**src/rtl/conv_seq_ctrl_if.sv**
```systemverilog
// Purpose: host, X/Y/Z memory and MAC signal bundle of the convolution sequencer.
// Latency: none; wires only.
// Backpressure: z_ready is the only flow-control input; z_we is held while it is low.
// Ports: start/mode/len_x/len_y (host request), rd_en/x_addr/y_addr (X/Y reads),
//        mac_en/mac_first (MAC strobes), z_we/z_ready/z_addr (Z write),
//        busy/done/err (host status).
// master = controller side, slave = host + memories + MAC side.
interface conv_seq_ctrl_if #(
    parameter int AW = 5
) ();
    logic          start;
    logic          mode;
    logic [AW-1:0] len_x;
    logic [AW-1:0] len_y;
    logic          rd_en;
    logic [AW-1:0] x_addr;
    logic [AW-1:0] y_addr;
    logic          mac_en;
    logic          mac_first;
    logic          z_we;
    logic          z_ready;
    logic [AW:0]   z_addr;
    logic          busy;
    logic          done;
    logic          err;

    modport master (
        input  start, mode, len_x, len_y, z_ready,
        output rd_en, x_addr, y_addr, mac_en, mac_first, z_we, z_addr, busy, done, err
    );

    modport slave (
        output start, mode, len_x, len_y, z_ready,
        input  rd_en, x_addr, y_addr, mac_en, mac_first, z_we, z_addr, busy, done, err
    );
endinterface

```
**src/rtl/conv_seq_ctrl.sv**
```systemverilog
// Purpose: j/k loop sequencer for z[k] = sum x[j]*y[k-j] in FULL or SAME mode.
// Latency: busy the cycle after start; per output n_k + RD_LAT + MAC_LAT + 2 cycles.
// Backpressure: z_we/z_addr held while z_ready is low; no reads are issued meanwhile.
// Ports: clk, rst_n (async active-low); bus (master modport) carries the host
//        request/status, X/Y read strobe and addresses, MAC strobes and Z write.
module conv_seq_ctrl #(
    parameter int AW      = 5,
    parameter int RD_LAT  = 1,
    parameter int MAC_LAT = 1
) (
    input logic             clk,
    input logic             rst_n,
    conv_seq_ctrl_if.master bus
);
    // AW+2 bits hold Lx+Ly-2 and the k+1 comparisons without overflow.
    localparam int W  = AW + 2;
    localparam int ZW = AW + 1;
    localparam int DW = $clog2(RD_LAT + MAC_LAT + 1);
    localparam logic [W-1:0]  ONE        = W'(1);
    localparam logic [W-1:0]  TWO        = W'(2);
    localparam logic [DW-1:0] DRAIN_LAST = DW'(RD_LAT + MAC_LAT - 1);

    typedef enum logic [2:0] {
        S_IDLE, S_SETUP, S_ROW, S_ACC, S_DRAIN, S_WRITE, S_FIN
    } state_e;

    state_e            state_q;
    logic              mode_q;
    logic [W-1:0]      lx_q, ly_q;
    logic [W-1:0]      k_q, kend_q, koff_q;
    logic [W-1:0]      j_q, jhi_q;
    logic [DW-1:0]     drain_q;
    logic              rd_en_q, first_q;
    logic [AW-1:0]     y_addr_q;
    logic              z_we_q;
    logic [ZW-1:0]     z_addr_q;
    logic              busy_q, done_q, err_q;
    logic [RD_LAT-1:0] dl_en_q, dl_first_q;

    // Valid j range for the current k: jlo = max(0, k-(Ly-1)), jhi = min(k, Lx-1).
    // k+1 > Ly is the unsigned form of k-(Ly-1) > 0.
    logic [W-1:0] row_jlo, row_jhi;
    always_comb begin
        row_jlo = '0;
        if (k_q + ONE > ly_q) begin
            row_jlo = k_q + ONE - ly_q;
        end
        row_jhi = (k_q < lx_q - ONE) ? k_q : lx_q - ONE;
    end

    always_ff @(posedge clk or negedge rst_n) begin
        if (!rst_n) begin
            state_q  <= S_IDLE;
            mode_q   <= 1'b0;
            lx_q     <= '0;
            ly_q     <= '0;
            k_q      <= '0;
            kend_q   <= '0;
            koff_q   <= '0;
            j_q      <= '0;
            jhi_q    <= '0;
            drain_q  <= '0;
            rd_en_q  <= 1'b0;
            first_q  <= 1'b0;
            y_addr_q <= '0;
            z_we_q   <= 1'b0;
            z_addr_q <= '0;
            busy_q   <= 1'b0;
            done_q   <= 1'b0;
            err_q    <= 1'b0;
        end else begin
            // done/err are single-cycle pulses.
            done_q <= 1'b0;
            err_q  <= 1'b0;
            case (state_q)
                S_IDLE: begin
                    if (bus.start) begin
                        mode_q <= bus.mode;
                        lx_q   <= {2'b00, bus.len_x};
                        ly_q   <= {2'b00, bus.len_y};
                        if (bus.len_x == '0 || bus.len_y == '0) begin
                            state_q <= S_FIN;
                            done_q  <= 1'b1;
                            err_q   <= 1'b1;
                        end else begin
                            state_q <= S_SETUP;
                            busy_q  <= 1'b1;
                        end
                    end
                end
                S_SETUP: begin
                    if (mode_q) begin
                        // SAME: centred window, floor offset for even Ly.
                        koff_q <= (ly_q - ONE) >> 1;
                        k_q    <= (ly_q - ONE) >> 1;
                        kend_q <= ((ly_q - ONE) >> 1) + lx_q - ONE;
                    end else begin
                        koff_q <= '0;
                        k_q    <= '0;
                        kend_q <= lx_q + ly_q - TWO;
                    end
                    state_q <= S_ROW;
                end
                S_ROW: begin
                    j_q      <= row_jlo;
                    jhi_q    <= row_jhi;
                    y_addr_q <= AW'(k_q - row_jlo);
                    rd_en_q  <= 1'b1;
                    first_q  <= 1'b1;
                    state_q  <= S_ACC;
                end
                S_ACC: begin
                    first_q <= 1'b0;
                    if (j_q == jhi_q) begin
                        rd_en_q <= 1'b0;
                        drain_q <= DRAIN_LAST;
                        state_q <= S_DRAIN;
                    end else begin
                        j_q      <= j_q + ONE;
                        y_addr_q <= y_addr_q - AW'(1);
                    end
                end
                S_DRAIN: begin
                    // Lets the read pipe empty and the MAC settle before writing.
                    if (drain_q == '0) begin
                        z_we_q   <= 1'b1;
                        z_addr_q <= ZW'(k_q - koff_q);
                        state_q  <= S_WRITE;
                    end else begin
                        drain_q <= drain_q - DW'(1);
                    end
                end
                S_WRITE: begin
                    if (bus.z_ready) begin
                        z_we_q <= 1'b0;
                        if (k_q == kend_q) begin
                            busy_q  <= 1'b0;
                            done_q  <= 1'b1;
                            state_q <= S_FIN;
                        end else begin
                            k_q     <= k_q + ONE;
                            state_q <= S_ROW;
                        end
                    end
                end
                S_FIN: begin
                    state_q <= S_IDLE;
                end
                default: begin
                    state_q <= S_IDLE;
                end
            endcase
        end
    end

    // Read-latency delay line: strobe and first-term tag travel with the read data.
    always_ff @(posedge clk or negedge rst_n) begin
        if (!rst_n) begin
            dl_en_q    <= '0;
            dl_first_q <= '0;
        end else begin
            for (int i = RD_LAT - 1; i > 0; i--) begin
                dl_en_q[i]    <= dl_en_q[i-1];
                dl_first_q[i] <= dl_first_q[i-1];
            end
            dl_en_q[0]    <= rd_en_q;
            dl_first_q[0] <= rd_en_q & first_q;
        end
    end

    assign bus.rd_en     = rd_en_q;
    assign bus.x_addr    = j_q[AW-1:0];
    assign bus.y_addr    = y_addr_q;
    assign bus.mac_en    = dl_en_q[RD_LAT-1];
    assign bus.mac_first = dl_first_q[RD_LAT-1];
    assign bus.z_we      = z_we_q;
    assign bus.z_addr    = z_addr_q;
    assign bus.busy      = busy_q;
    assign bus.done      = done_q;
    assign bus.err       = err_q;
endmodule
```
**src/flat_wrapper.sv**
```systemverilog
// flat-port wrapper written by rule: the top's interface ports become plain ports
module conv_seq_ctrl_flat 
#(
    parameter int AW      = 5,
    parameter int RD_LAT  = 1,
    parameter int MAC_LAT = 1
)
  (clk, rst_n, bus_start, bus_mode, bus_len_x, bus_len_y, bus_z_ready, bus_rd_en, bus_x_addr, bus_y_addr, bus_mac_en, bus_mac_first, bus_z_we, bus_z_addr, bus_busy, bus_done, bus_err);
  conv_seq_ctrl_if #(.AW(AW)) bus_i ();
  input logic clk;
  input logic rst_n;
  input wire logic [$bits(bus_i.start)-1:0] bus_start;
  input wire logic [$bits(bus_i.mode)-1:0] bus_mode;
  input wire logic [$bits(bus_i.len_x)-1:0] bus_len_x;
  input wire logic [$bits(bus_i.len_y)-1:0] bus_len_y;
  input wire logic [$bits(bus_i.z_ready)-1:0] bus_z_ready;
  output wire logic [$bits(bus_i.rd_en)-1:0] bus_rd_en;
  output wire logic [$bits(bus_i.x_addr)-1:0] bus_x_addr;
  output wire logic [$bits(bus_i.y_addr)-1:0] bus_y_addr;
  output wire logic [$bits(bus_i.mac_en)-1:0] bus_mac_en;
  output wire logic [$bits(bus_i.mac_first)-1:0] bus_mac_first;
  output wire logic [$bits(bus_i.z_we)-1:0] bus_z_we;
  output wire logic [$bits(bus_i.z_addr)-1:0] bus_z_addr;
  output wire logic [$bits(bus_i.busy)-1:0] bus_busy;
  output wire logic [$bits(bus_i.done)-1:0] bus_done;
  output wire logic [$bits(bus_i.err)-1:0] bus_err;
  assign bus_i.start = bus_start;
  assign bus_i.mode = bus_mode;
  assign bus_i.len_x = bus_len_x;
  assign bus_i.len_y = bus_len_y;
  assign bus_i.z_ready = bus_z_ready;
  assign bus_rd_en = bus_i.rd_en;
  assign bus_x_addr = bus_i.x_addr;
  assign bus_y_addr = bus_i.y_addr;
  assign bus_mac_en = bus_i.mac_en;
  assign bus_mac_first = bus_i.mac_first;
  assign bus_z_we = bus_i.z_we;
  assign bus_z_addr = bus_i.z_addr;
  assign bus_busy = bus_i.busy;
  assign bus_done = bus_i.done;
  assign bus_err = bus_i.err;
  conv_seq_ctrl #(.AW(AW), .RD_LAT(RD_LAT), .MAC_LAT(MAC_LAT)) u_core (.clk(clk), .rst_n(rst_n), .bus(bus_i));
endmodule
```
**config.mk**
```make
export PLATFORM = ihp-sg13g2
export DESIGN_NAME = conv_seq_ctrl_flat
export DESIGN_NICKNAME = d
export VERILOG_FILES = /design/src/rtl/conv_seq_ctrl_if.sv /design/src/rtl/conv_seq_ctrl.sv /design/src/flat_wrapper.sv
export SDC_FILE = /design/constraint.sdc
export NUM_CORES = 1
export LEC_CHECK = 0
export BUFFER_PORTS_ARGS = -buffer_cell sg13g2_buf_2
export CORE_AREA = 25 25 170 144
export DETAILED_ROUTE_END_ITERATION = 10
export DIE_AREA = 0 0 195 169
export MAX_ROUTING_LAYER = Metal4
export PLACE_DENSITY_LB_ADDON = 0.1
export SLEW_MARGIN = 20
export SYNTH_ARGS = -nofsm -noshare
export SYNTH_HDL_FRONTEND = slang
export SYNTH_SLANG_ARGS = --single-unit
```
**constraint.sdc**
```tcl
create_clock -name clk -period 1.6 [get_ports clk]
set_input_delay 0.24 -clock clk [delete_from_list [all_inputs] [get_ports clk]]
set_output_delay 0.24 -clock clk [all_outputs]
set_load 0.1 [all_outputs]
```
**ihp-sg13g2_excerpts/config.mk**
```make
# Some lines of ihp-sg13g2/config.mk
# A value set with ?= is a default, which the design's own settings replace.
export DONT_USE_CELLS += \
sg13g2_lgcp_1 \
sg13g2_sighold \
sg13g2_slgcp_1 \
sg13g2_dfrbp_2
export IO_PLACER_V ?= Metal2
export IO_PLACER_H ?= Metal3
export CORE_MARGIN ?= 17.5
export PLACE_DENSITY ?= 0.65
export MIN_ROUTING_LAYER    ?= Metal2
export MAX_ROUTING_LAYER    ?= Metal5
```
**ihp-sg13g2_excerpts/tech.lef**
```lef
# Some lines of ihp-sg13g2/lef/sg13g2_tech.lef
LAYER Metal1
  TYPE ROUTING ;
  DIRECTION HORIZONTAL ;
  PITCH 0.42 ;
  WIDTH 0.16 ;
END Metal1
LAYER Metal2
  TYPE ROUTING ;
  DIRECTION VERTICAL ;
  PITCH 0.48 ;
  WIDTH 0.20 ;
END Metal2
LAYER Metal3
  TYPE ROUTING ;
  DIRECTION HORIZONTAL ;
  PITCH 0.42 ;
  WIDTH 0.20 ;
END Metal3
LAYER Metal4
  TYPE ROUTING ;
  DIRECTION VERTICAL ;
  PITCH 0.48 ;
  WIDTH 0.20 ;
END Metal4
LAYER Metal5
  TYPE ROUTING ;
  DIRECTION HORIZONTAL ;
  PITCH 0.42 ;
  WIDTH 0.20 ;
END Metal5
# Some lines of ihp-sg13g2/lef/sg13g2_stdcell.lef
SITE CoreSite
  CLASS CORE ;
  SIZE 0.48 BY 3.78 ;
END CoreSite
```
**ihp-sg13g2_excerpts/setRC.tcl**
```tcl
# Some lines of ihp-sg13g2/setRC.tcl
# kohm/um and pF/um, for estimates until the routed wires are extracted.
set_layer_rc -layer Metal2 -resistance 2.53519E-03 -capacitance 1.69121E-04
set_layer_rc -layer Metal3 -resistance 1.54329E-03 -capacitance 1.82832E-04
set_layer_rc -layer Metal4 -resistance 6.31424E-04 -capacitance 1.66454E-04
set_layer_rc -layer Metal5 -resistance 6.84051E-04 -capacitance 8.57431E-05
set_wire_rc -signal -resistance 2.07259E-03 -capacitance 1.73072E-04
set_wire_rc -clock -resistance 2.48603E-03 -capacitance 1.44812E-04
```
**ihp-sg13g2_excerpts/cells.lib**
```liberty
/* An excerpt, not the whole library; the values are those that the flow read. It holds, for a
   selection of cell families, the type with the most instances after synthesis (run 1). Some cells
   of the worst setup path after synthesis (run 1) are included. Some of that path's arcs have their
   delay table, with only the index points near the path's slews and loads. Further tables are
   examples, with their first few index points only. Other cells, attributes and tables are omitted.
   */
/* ihp-sg13g2/lib/sg13g2_stdcell_typ_1p20V_25C.lib */
library (sg13g2_stdcell_typ_1p20V_25C) {
  delay_model : table_lookup;
  capacitive_load_unit (1,pf);
  leakage_power_unit : "1pW";
  time_unit : "1ns";
  voltage_unit : "1V";
  input_threshold_pct_fall : 50;
  input_threshold_pct_rise : 50;
  nom_temperature : 25;
  nom_voltage : 1.2;
  output_threshold_pct_fall : 50;
  output_threshold_pct_rise : 50;
  slew_lower_threshold_pct_fall : 20;
  slew_lower_threshold_pct_rise : 20;
  slew_upper_threshold_pct_fall : 80;
  slew_upper_threshold_pct_rise : 80;
  operating_conditions (sg13g2_stdcell_typ_1p20V_25C) {
    process : 1;
    temperature : 25;
    voltage : 1.2;
  }
  power_lut_template (POWER_7x7ds1) {
    variable_1 : input_transition_time;
    variable_2 : total_output_net_capacitance;
  }
  lu_table_template (TIMING_DELAY_7x7ds1) {
    variable_1 : input_net_transition;
    variable_2 : total_output_net_capacitance;
  }
  power_lut_template (passive_POWER_7x1ds1) {
    variable_1 : input_transition_time;
  }
  cell (sg13g2_a21oi_1) {
    area : 9.072;
    cell_leakage_power : 114.477;
    pin (Y) {
      direction : "output";
      function : "!((A1*A2)+B1)";
    }
    pin (A1) {
      direction : "input";
      capacitance : 0.00301392;
      rise_capacitance : 0.00298592;
      fall_capacitance : 0.00304192;
    }
    pin (A2) {
      direction : "input";
      capacitance : 0.00304949;
      rise_capacitance : 0.00309582;
      fall_capacitance : 0.00300316;
    }
    pin (B1) {
      direction : "input";
      capacitance : 0.00287829;
      rise_capacitance : 0.0029488;
      fall_capacitance : 0.00280779;
    }
  }
  cell (sg13g2_buf_8) {
    area : 23.5872;
    pin (X) {
      direction : "output";
      function : "A";
      timing () {
        related_pin : "A";
        timing_sense : positive_unate;
        timing_type : combinational;
        cell_rise (TIMING_DELAY_7x7ds1) {
          index_1 ("0.0186, 0.0966, 0.174, 0.3294");
          index_2 ("0.001, 0.1872");
          values ( \
            "0.0558704, 0.128711", \
            "0.0936785, 0.167695", \
            "0.118276, 0.194256", \
            "0.153844, 0.234287" \
          );
        }
      }
    }
    pin (A) {
      direction : "input";
      capacitance : 0.00856578;
      rise_capacitance : 0.00870885;
      fall_capacitance : 0.00842272;
    }
  }
  cell (sg13g2_dfrbpq_1) {
    area : 48.9888;
    cell_leakage_power : 510.516;
    pin (Q) {
      direction : "output";
      function : "IQ";
      timing () {
        related_pin : "CLK";
        timing_sense : non_unate;
        timing_type : rising_edge;
        cell_rise (TIMING_DELAY_7x7ds1) {
          index_1 ("0.0186, 0.0966, 0.174");
          index_2 ("0.001, 0.0234");
          values ( \
            "0.156312, 0.221556", \
            "0.193883, 0.259702", \
            "0.219552, 0.28525" \
          );
        }
      }
    }
    pin (CLK) {
      direction : "input";
      capacitance : 0.00276968;
      rise_capacitance : 0.00296935;
      fall_capacitance : 0.00253673;
      internal_power () {
        rise_power (passive_POWER_7x1ds1) {
          index_1 ("0.0186, 0.0966, 0.174");
          values ( \
            "0.0110468, 0.0106605, 0.0106869" \
          );
        }
      }
    }
    pin (D) {
      direction : "input";
      capacitance : 0.00141962;
      rise_capacitance : 0.00140953;
      fall_capacitance : 0.00142972;
    }
    pin (RESET_B) {
      direction : "input";
      capacitance : 0.00508666;
      rise_capacitance : 0.00509659;
      fall_capacitance : 0.00507838;
    }
    ff (IQ,IQN) {
      clear : "RESET_B'";
      clocked_on : "CLK";
      next_state : "D";
    }
  }
  cell (sg13g2_nand2_1) {
    area : 7.2576;
    cell_leakage_power : 81.2456;
    pin (Y) {
      direction : "output";
      function : "!(A*B)";
    }
    pin (A) {
      direction : "input";
      capacitance : 0.00288593;
      rise_capacitance : 0.00292764;
      fall_capacitance : 0.00284422;
    }
    pin (B) {
      direction : "input";
      capacitance : 0.00297812;
      rise_capacitance : 0.00309603;
      fall_capacitance : 0.0028602;
    }
  }
  cell (sg13g2_nand4_1) {
    area : 10.8864;
    pin (Y) {
      direction : "output";
      function : "!(A*B*C*D)";
      timing () {
        related_pin : "C";
        timing_sense : negative_unate;
        timing_type : combinational;
        cell_fall (TIMING_DELAY_7x7ds1) {
          index_1 ("0.0186, 0.0966");
          index_2 ("0.001, 0.0234, 0.039");
          values ( \
            "0.0791897, 0.257114, 0.379621", \
            "0.10484, 0.287102, 0.410026" \
          );
        }
      }
    }
    pin (A) {
      direction : "input";
      capacitance : 0.00287103;
      rise_capacitance : 0.00290247;
      fall_capacitance : 0.00283958;
    }
    pin (B) {
      direction : "input";
      capacitance : 0.00301034;
      rise_capacitance : 0.00310698;
      fall_capacitance : 0.00291369;
    }
    pin (C) {
      direction : "input";
      capacitance : 0.00302907;
      rise_capacitance : 0.00313842;
      fall_capacitance : 0.00291972;
    }
    pin (D) {
      direction : "input";
      capacitance : 0.00299934;
      rise_capacitance : 0.00312127;
      fall_capacitance : 0.00287742;
    }
  }
  cell (sg13g2_nor2_1) {
    area : 7.2576;
    cell_leakage_power : 82.9235;
    pin (Y) {
      direction : "output";
      function : "!(A+B)";
    }
    pin (A) {
      direction : "input";
      capacitance : 0.00304068;
      rise_capacitance : 0.00301218;
      fall_capacitance : 0.00306918;
    }
    pin (B) {
      direction : "input";
      capacitance : 0.00291906;
      rise_capacitance : 0.00299277;
      fall_capacitance : 0.00284534;
    }
  }
  cell (sg13g2_nor2b_2) {
    area : 12.7008;
    pin (Y) {
      direction : "output";
      function : "!(A+!B_N)";
      timing () {
        related_pin : "B_N";
        timing_sense : positive_unate;
        timing_type : combinational;
        cell_rise (TIMING_DELAY_7x7ds1) {
          index_1 ("0.0186, 0.0966");
          index_2 ("0.001, 0.0468");
          values ( \
            "0.0785573, 0.213982", \
            "0.116584, 0.252127" \
          );
        }
      }
    }
    pin (A) {
      direction : "input";
      capacitance : 0.00567165;
      rise_capacitance : 0.00582798;
      fall_capacitance : 0.00551533;
    }
    pin (B_N) {
      direction : "input";
      capacitance : 0.00268047;
      rise_capacitance : 0.00272502;
      fall_capacitance : 0.00263592;
    }
  }
  cell (sg13g2_o21ai_1) {
    area : 9.072;
    cell_leakage_power : 126.64;
    pin (Y) {
      direction : "output";
      function : "!((A1+A2)*B1)";
      internal_power () {
        related_pin : "B1";
        rise_power (POWER_7x7ds1) {
          index_1 ("0.0186, 0.0966, 0.174");
          index_2 ("0.001, 0.0234, 0.039");
          values ( \
            "0.00172614, 0.00224959, 0.00224182", \
            "0.00156982, 0.00200902, 0.00204874", \
            "0.00172095, 0.00186158, 0.00200056" \
          );
        }
      }
    }
    pin (A1) {
      direction : "input";
      capacitance : 0.00337155;
      rise_capacitance : 0.00346418;
      fall_capacitance : 0.00327892;
    }
    pin (A2) {
      direction : "input";
      capacitance : 0.0033406;
      rise_capacitance : 0.00352754;
      fall_capacitance : 0.00315366;
    }
    pin (B1) {
      direction : "input";
      capacitance : 0.00320963;
      rise_capacitance : 0.00329962;
      fall_capacitance : 0.00311964;
    }
  }
  cell (sg13g2_or2_1) {
    area : 9.072;
    pin (X) {
      direction : "output";
      function : "(A+B)";
      timing () {
        related_pin : "A";
        timing_sense : positive_unate;
        timing_type : combinational;
        cell_fall (TIMING_DELAY_7x7ds1) {
          index_1 ("0.0186, 0.0966");
          index_2 ("0.001, 0.0234");
          values ( \
            "0.0927283, 0.157376", \
            "0.122088, 0.187558" \
          );
        }
      }
    }
    pin (A) {
      direction : "input";
      capacitance : 0.00246875;
      rise_capacitance : 0.0024593;
      fall_capacitance : 0.00247819;
    }
    pin (B) {
      direction : "input";
      capacitance : 0.00229712;
      rise_capacitance : 0.00234896;
      fall_capacitance : 0.00224527;
    }
  }
}
```
* Use of the excerpt's cells after synthesis (run 1)
Instances and area:
- o21ai_1 | number 75, total area 680.4 um^2
- dfrbpq_1 | number 68, total area 3331.2 um^2
- nand2_1 | number 68, total area 493.5 um^2
- nor2_1 | number 49, total area 355.6 um^2
- a21oi_1 | number 47, total area 426.4 um^2
- or2_1 | number 8, total area 72.6 um^2
- nand4_1 | number 6, total area 65.3 um^2
- buf_8 | number 3, total area 70.8 um^2
- nor2b_2 | number 1, total area 12.7 um^2
- other types (24) | number 321, total area 3546.1 um^2
- total | number 646, total area 9054.6 um^2

* Slew, load and delay along the worst setup path after synthesis (run 1)
No wires, ideal clock.
Start of the path: path kind register -> register, launch clock arrival 0.0000 ns
Arcs:
- dfrbpq_1 | pins CLK to Q, edge in and out rise to rise, input slew 0.0000 ns, fanout 5, output load 0.0144 pF, cell delay 0.1862 ns
- nor2b_2 | pins B_N to Y, edge in and out rise to rise, input slew 0.0685 ns, fanout 1, output load 0.0087 pF, cell delay 0.1257 ns
- buf_8 | pins A to X, edge in and out rise to rise, input slew 0.0583 ns, fanout 9, output load 0.0295 pF, cell delay 0.0864 ns
- nand4_1 | pins C to Y, edge in and out rise to fall, input slew 0.0299 ns, fanout 3, output load 0.0112 pF, cell delay 0.1645 ns
- nor2_2 | pins B to Y, edge in and out fall to rise, input slew 0.1621 ns, fanout 2, output load 0.0058 pF, cell delay 0.0812 ns
- o21ai_1 | pins A2 to Y, edge in and out rise to fall, input slew 0.0664 ns, fanout 3, output load 0.0088 pF, cell delay 0.0891 ns
- or2_1 | pins A to X, edge in and out fall to fall, input slew 0.0729 ns, fanout 2, output load 0.0060 pF, cell delay 0.1277 ns
- a221oi_1 | pins B1 to Y, edge in and out fall to rise, input slew 0.0371 ns, fanout 3, output load 0.0144 pF, cell delay 0.2219 ns
- buf_8 | pins A to X, edge in and out rise to rise, input slew 0.2463 ns, fanout 10, output load 0.0341 pF, cell delay 0.1487 ns
- mux2_1 | pins S to X, edge in and out rise to fall, input slew 0.0404 ns, fanout 1, output load 0.0055 pF, cell delay 0.1612 ns
- nand2_2 | pins B to Y, edge in and out fall to rise, input slew 0.0436 ns, fanout 1, output load 0.0060 pF, cell delay 0.0401 ns
- nand2_2 | pins B to Y, edge in and out rise to fall, input slew 0.0309 ns, fanout 1, output load 0.0014 pF, cell delay 0.0382 ns
At the end point: data arrival time 1.4709 ns, data required time 1.4760 ns, slack 0.0051 ns

==> results of run 1 <==
cell usage in the layout (no fill, tap or decap), drive strengths merged, types with 17 or more instances in the layout:
cell	n
xnor2	40
a22oi	28
nand3	17
nand2b	20
nand2	72
inv	45
a21o	19
mux2	26
dfrbpq	68
a21oi	47
o21ai	75
buf	221
nor2	51
Yosys cell counts (2+ instances only):
cell type,instances
a21o_1,19
buf_4,5
and4_1,2
nor2_2,2
nand2_2,4
inv_1,33
nor3_1,15
o21ai_1,75
a21oi_1,47
nand4_1,6
xnor2_1,40
and2_1,9
a22oi_1,28
nand2b_1,20
xor2_1,15
buf_8,3
nor2_1,49
nand2_1,68
buf_2,10
nor2b_1,10
a221oi_1,12
and3_1,2
nor4_1,8
nand3_1,17
dfrbpq_1,68
or2_1,8
mux2_1,26
buf_1,38
nand3b_1,3
area by class of cell:
cell class,instances,share of cell area
multi-input combinational,489,0.455
clock inverter,12,0.00582
timing repair buffer,204,0.159
sequential,68,0.298
inverter,33,0.0160
clock buffer,17,0.0667
cell families after synthesis:
family | Yosys count | share of synthesized area
and+or+nand+nor | 227 | 0.214
AOI/OAI and AO/OA | 181 | 0.202
DFF | 68 | 0.368
xor gates and xnor gates | 55 | 0.0882
buffers and inverters | 89 | 0.0761
muxes | 26 | 0.0521
how the worst max path moves through the flow:
| stage | end | start | slack, ns |
|---|---|---|---|
| 2_1_floorplan | u_core.bus.y_addr[1]$_DFFE_PN0P_ | u_core.k_q[0]$_DFFE_PN0P_ | 0.005 |
| 4_1_cts | u_core.j_q[1]$_DFFE_PN0P_ | u_core.k_q[0]$_DFFE_PN0P_ | -0.03 |
| 6_report | u_core.bus.y_addr[4]$_DFFE_PN0P_ | u_core.k_q[0]$_DFFE_PN0P_ | -0.02 |
| 3_5_place_dp | u_core.j_q[1]$_DFFE_PN0P_ | u_core.k_q[0]$_DFFE_PN0P_ | -0.09 |
| 3_3_place_gp | u_core.kend_q[5]$_DFFE_PN0P_ | u_core.ly_q[1]$_DFFE_PN0P_ | -0.02 |
| 5_1_grt | u_core.j_q[1]$_DFFE_PN0P_ | u_core.k_q[0]$_DFFE_PN0P_ | -0.14 |
state kept, by name, summed over array words and instances (netlist names):
name	cells
u_core.bus.busy	1
u_core.bus.done	1
u_core.bus.err	1
u_core.bus.mac_en	1
u_core.bus.mac_first	1
u_core.bus.rd_en	1
u_core.bus.y_addr	5
u_core.bus.z_addr	6
u_core.bus.z_we	1
u_core.drain_q	2
u_core.first_q	1
u_core.j_q	7
u_core.jhi_q	7
u_core.k_q	7
u_core.kend_q	7
u_core.koff_q	5
u_core.lx_q	5
u_core.ly_q	5
u_core.mode_q	1
u_core.state_q	3
per-layer routing:
metal | share of wire | GRT usage | vias up
Metal2 | 0.49 | 0.208 | 2411
Metal1 | - | - | 2617
Metal5 | 0 | - | -
Metal3 | 0.46 | 0.139 | 198
Metal4 | 0.050 | 0.00175 | 0
worst max-delay path, stage by stage, from the launching register on:
cell	delay, ns
dfrbpq_2	0.20
buf_4	0.12
nand2b_1	0.08
nor2_1	0.10
a21o_1	0.15
buf_1	0.09
nor3_1	0.05
buf_1	0.08
o21ai_1	0.09
nand4_1	0.15
xnor2_1	0.15
mux2_1	0.15
nand3_1	0.07
power groups by stage:
stage	combinational, mW	clock [mW]	sequential [mW]
6_report	7.39	2.16	3.79
5_1_grt	8.06	2.27	3.86
4_1_cts	7.13	2.18	3.77
3_5_place_dp	6.98	0	3.77
3_3_place_gp	6.85	0	3.75
2_1_floorplan	4.60	0	4.13
what timing repair did:
item	CTS	global route
setup buffers	5	13
endpoints found under the hold margin	0	0
pin swaps	4	13
setup endpoints to repair	15	22
gates resized for setup	9	26
==> metrics.csv, run 1 <==
metric;value;unit
CTS max path bufs;2;
#FFs+latches synth;68;
Pint;7.92;mW
hold path cells;2;
area leader, netlist;dfrbpq_1;
CTS Sinks;68;
largest fanout on the critical path;8;
Vias/cell;6.35;
CTS H-tree lvls;4;
slew margin rel.;0.867;
routed wire length;21000;µm
# nets final;828;
count of cell types in the netlist;33;
GR Overflow Total;0;
synth-to-layout area growth;24.0;%
Reg2Reg Setup Slack;-0.02;ns
worst r2r path cells;12;
sw frac;0.406;
Slew @ Worst Pin;0.334;ns
DRT iter0 DRCs;390;
WP data arrival;1.79;ns
Placer Congestion;0.646;
failing checks;fanout limit, setup timing;
register area;3350;µm²
Total Neg Setup Slack;-0.0505;ns
Setup crit end kind;flip-flop;
Die H;169;µm
DRC viols;0;
R2R Path Start;u_core.k_q[0]$_DFFE_PN0P_;
Seq pwr share;0.284;
Placement Setup Slack;-0.0879;ns
combinational power share;0.554;
fmax;617;MHz
initial antenna violation count;0;
CP required;1.77;ns
Avg WL per Cell;25.5;µm
leak pwr;422;nW
Crit Path Class;reg -> reg;
Initial Util;0.535;
Tapcell Cnt;0;
Placed Area;10100;µm²
Final Max Slew Viols;0;
syn_nets;661;
max_cap viols;0;
Hold/Removal Path Class;in -> reg;
Final WS setup;-0.0214;ns
Switch Pwr;5.42;mW
core area;16900;µm²
post-synthesis sequential area ratio;0.368;
max-fanout violation count;1;
worst hold margin;0.119;ns
largest net degree at the start of global routing;17;
top cells by area, synth;dfrbpq_1, o21ai_1, xnor2_1, nand2_1, mux2_1;
Final Instance Area;11200;µm²
mapped cell area;9060;µm²
die width;195;µm
RSZ-0062 raised after global routing;yes;
Ys Warns;1;
Mapped Cells;646;
root buf cell;buf_8;
I/O pin count;38;
Vias;5226;
Final HPWL DP;16500;µm
worst skew pair latency;0.30;ns
multi-input logic area;5110;µm²
status;finished with violations;
Pwr Total;13.3;mW
Final ANT Viol Nets;0;
WL Metal4;1040;µm
hold path startpoint;bus_z_ready;
CTS buffer count;17;
first-pass GRT wire length;33200;µm
vias in the first global route;5189;
fill cell count;900;
Rows;31;
Clock Skew;0.00746;ns
worst r2r dst;u_core.bus.y_addr[4]$_DFFE_PN0P_;
die area;33000;µm²
Period minus WS final;1.62;ns
drt first pass iters;5;
PwrDens;1190;nW/µm²
port buffer count;37;
worst vdd ir;13.0;mV
Clk pwr share;0.162;
part of the cycle the worst path needs;1.01;
# diodes;0;
TritonCTS clock tree;done;
total track usage;0.118;
Setup crit start kind;flip-flop;
Metal2 WL;10400;µm
hold buffers post-CTS;0;
# setup viols final;4;
Reg clk slew, reported paths;0.03;ns
ys flop type;dfrbpq_1;
Finished Layout Cells;823;
Finished Core Util;0.663;
dpl cells;776;
fraction of layout cells with a size suffix above 1;0.141;
syn avg cell area;14.0;µm²
worst min-delay path endpoint;u_core.state_q[0]$_DFFE_PN0P_;
Final Hold Vio Count;0;
post-synth top area share;0.368;
WL Metal3;9590;µm
(Power assumes the default switching activity.)
==> inputs of run 2 (changes only) <==
==> constraint.sdc (replaced) <==
create_clock -name clk -period 1.8 [get_ports clk]
set_input_delay 0.27 -clock clk [delete_from_list [all_inputs] [get_ports clk]]
set_output_delay 0.27 -clock clk [all_outputs]
set_load 0.1 [all_outputs]
==> metrics.csv, run 2 (synthesized netlist as in run 1, its figures left out) <==
metric;value;unit;change
die width;195;µm;unchanged
# setup viols final;0;;was 4
CTS max path bufs;2;;unchanged
# diodes;0;;unchanged
CTS buffer count;17;;unchanged
part of the cycle the worst path needs;0.937;;was 1.01
Initial Util;0.535;;unchanged
most common cell after layout, fill and taps aside;buf_1;;unchanged
fmax;593;MHz;was 617 MHz
most used cell, CP;o21ai_1;;was buf_1
CP Buf/Inv Count;2;;was 3
total track usage;0.116;;was 0.118
# nets final;757;;was 828
Final Max Slew Viols;0;;unchanged
Final HPWL DP;16200;µm;was 16500 µm
worst skew pair latency;0.29;ns;was 0.30 ns
Rows;31;;unchanged
leak pwr;466;nW;was 422 nW
core area;16900;µm²;unchanged
Final Instance Area;10500;µm²;was 11200 µm²
Avg WL per Cell;27.2;µm;was 25.5 µm
cell depth of the worst setup path;11;;was 12
largest fanout on the critical path;8;;unchanged
Crit Path Class;reg -> reg;;unchanged
DRC viols;0;;unchanged
Clock Skew;0.00726;ns;was 0.00746 ns
crit path capture;u_core.jhi_q[3]$_DFFE_PN0P_;;was u_core.bus.y_addr[4]$_DFFE_PN0P_
Setup crit start;u_core.k_q[0]$_DFFE_PN0P_;;unchanged
Slew @ Worst Pin;0.347;ns;was 0.334 ns
Hold/Removal Path Class;in -> reg;;unchanged
first-pass GRT wire length;32400;µm;was 33200 µm
failing checks;fanout limit;;was fanout limit, setup timing
Die H;169;µm;unchanged
max_cap viols;0;;unchanged
CTS H-tree lvls;4;;unchanged
worst-path cell chain;buf_2 > nand2_1 > o21ai_1 > a21oi_1 > o21ai_1 > a22oi_1 > o21ai_1 > o21ai_1 > buf_4 > mux2_1 > mux2_1;;was buf_4 > nand2b_1 > nor2_1 > a21o_1 > buf_1 > nor3_1 > buf_1 > o21ai_1 > nand4_1 > xnor2_1 > mux2_1 > nand3_1
Finished Core Util;0.620;;was 0.663
CP peak stage delay;0.22;ns;was 0.20 ns
Reg clk slew, reported paths;0.03;ns;about the same
WP data arrival;1.86;ns;was 1.79 ns
Vias/cell;6.50;;was 6.35
Setup crit end kind;flip-flop;;unchanged
CTS Sinks;68;;unchanged
slowest cell on the critical path;dfrbpq_2;;unchanged
Period minus WS final;1.69;ns;was 1.62 ns
CP required;1.98;ns;was 1.77 ns
initial antenna violation count;0;;unchanged
DRT iter0 DRCs;397;;was 390
vias in the first global route;4933;;was 5189
largest delay contributor family on the critical path;compound AO/OA/AOI/OAI gates;;was simple AND/OR/NAND/NOR gates
fraction of layout cells with a size suffix above 1;0.120;;was 0.141
hold buffers post-CTS;0;;unchanged
dpl cells;718;;was 776
Placer Congestion;0.625;;was 0.646
Setup crit start kind;flip-flop;;unchanged
GR Overflow Total;0;;unchanged
synth-to-layout area growth;15.9;%;was 24.0%
Tapcell Cnt;0;;unchanged
routed wire length;20400;µm;was 21000 µm
die area;33000;µm²;unchanged
I/O pin count;38;;unchanged
Final WS setup;0.114;ns;was -0.0214 ns
root buf cell;buf_8;;unchanged
commonest cells after routing, fill and taps aside;buf_1, o21ai_1, nand2_1;;unchanged
largest net degree at the start of global routing;17;;unchanged
worst r2r dst;u_core.jhi_q[3]$_DFFE_PN0P_;;was u_core.bus.y_addr[4]$_DFFE_PN0P_
TritonCTS clock tree;done;;unchanged
worst hold margin;0.153;ns;was 0.119 ns
Finished Layout Cells;752;;was 823
Placement Setup Slack;-0.00508;ns;was -0.0879 ns
port buffer count;37;;unchanged
Final ANT Viol Nets;0;;unchanged
Reg2Reg Setup Slack;0.11;ns;was -0.02 ns
Total Neg Setup Slack;0;ns;was -0.0505 ns
drt first pass iters;4;;was 5
slew margin rel.;0.862;;was 0.867
Final Hold Vio Count;0;;unchanged
Pwr Total;11.2;mW;was 13.3 mW
worst vdd ir;30.4;mV;was 13.0 mV
PwrDens;1070;nW/µm²;was 1190 nW/µm²
Placed Area;9570;µm²;was 10100 µm²
max-fanout violation count;1;;unchanged
status;finished with violations;;unchanged
R2R Path Start;u_core.k_q[0]$_DFFE_PN0P_;;unchanged
worst r2r path cells;11;;was 12
Vias;4888;;was 5226
-- run 2: cell count changes in the layout (fill, tap and decap cells not counted), moves of 4 or more --
cell      change
buf_8        -10
buf_1        -57
dfrbpq_2      -5
dfrbpq_1      +5
a21oi_2       -4
buf_2         -6
a21oi_1       +4
-- run 2: layout make-up --
type | instances | area, µm²
Clock inverter | 12 | 65.3
Clock buffer | 17 | 749
Sequential cell | 68 | 3340
Inverter | 33 | 181
Multi-Input combinational cell | 489 | 5060
Fill cell | 903 | 6430
Timing Repair Buffer | 133 | 1110
-- run 2: how the worst min path moves through the flow --
stage                            startpoint                        endpoint  slack, ns  cells past startpoint
3_5_place_dp   u_core.bus.rd_en$_DFFE_PN0P_     u_core.bus.mac_en$_DFF_PN0_       0.22                      0
2_1_floorplan    u_core.first_q$_DFFE_PN0P_  u_core.bus.mac_first$_DFF_PN0_       0.26                      1
3_3_place_gp   u_core.bus.rd_en$_DFFE_PN0P_     u_core.bus.mac_en$_DFF_PN0_       0.22                      0
6_report                        bus_z_ready   u_core.state_q[0]$_DFFE_PN0P_       0.15                      2
4_1_cts                         bus_z_ready   u_core.state_q[0]$_DFFE_PN0P_       0.14                      2
5_1_grt                         bus_z_ready   u_core.state_q[0]$_DFFE_PN0P_       0.14                      2
-- run 2: worst register-to-register path: stages, from the launching register on --
cell      delay [ns]
dfrbpq_2        0.22
buf_2           0.14
nand2_1         0.12
o21ai_1         0.11
a21oi_1         0.08
o21ai_1         0.12
a22oi_1         0.10
o21ai_1         0.17
o21ai_1         0.13
buf_4           0.12
mux2_1          0.15
mux2_1          0.12
-- run 2: repair_timing --
item | 4_1_cts | 5_1_grt
resized for setup | 1 | 20
gates cloned | 0 | 0
hold endpoints to repair | 0 | 0
endpoints found under the setup margin | 2 | 21
setup buffers | 0 | 5
pin swaps | 0 | 3
-- run 2: per-layer routing --
metal   wire length (µm)  vias up  GRT usage
Metal5                 0        -          -
Metal4               842        0    0.00175
Metal3              9680      146      0.140
Metal2              9910     2271      0.199
Metal1                 -     2471          -
-- run 2: report_power, final --
group          total [mW]  internal (mW)  switching [mW]
Clock                1.92           1.35           0.572
Combinational        5.91           2.25            3.66
Sequential           3.40           2.97           0.425
Total                11.2           6.57            4.66
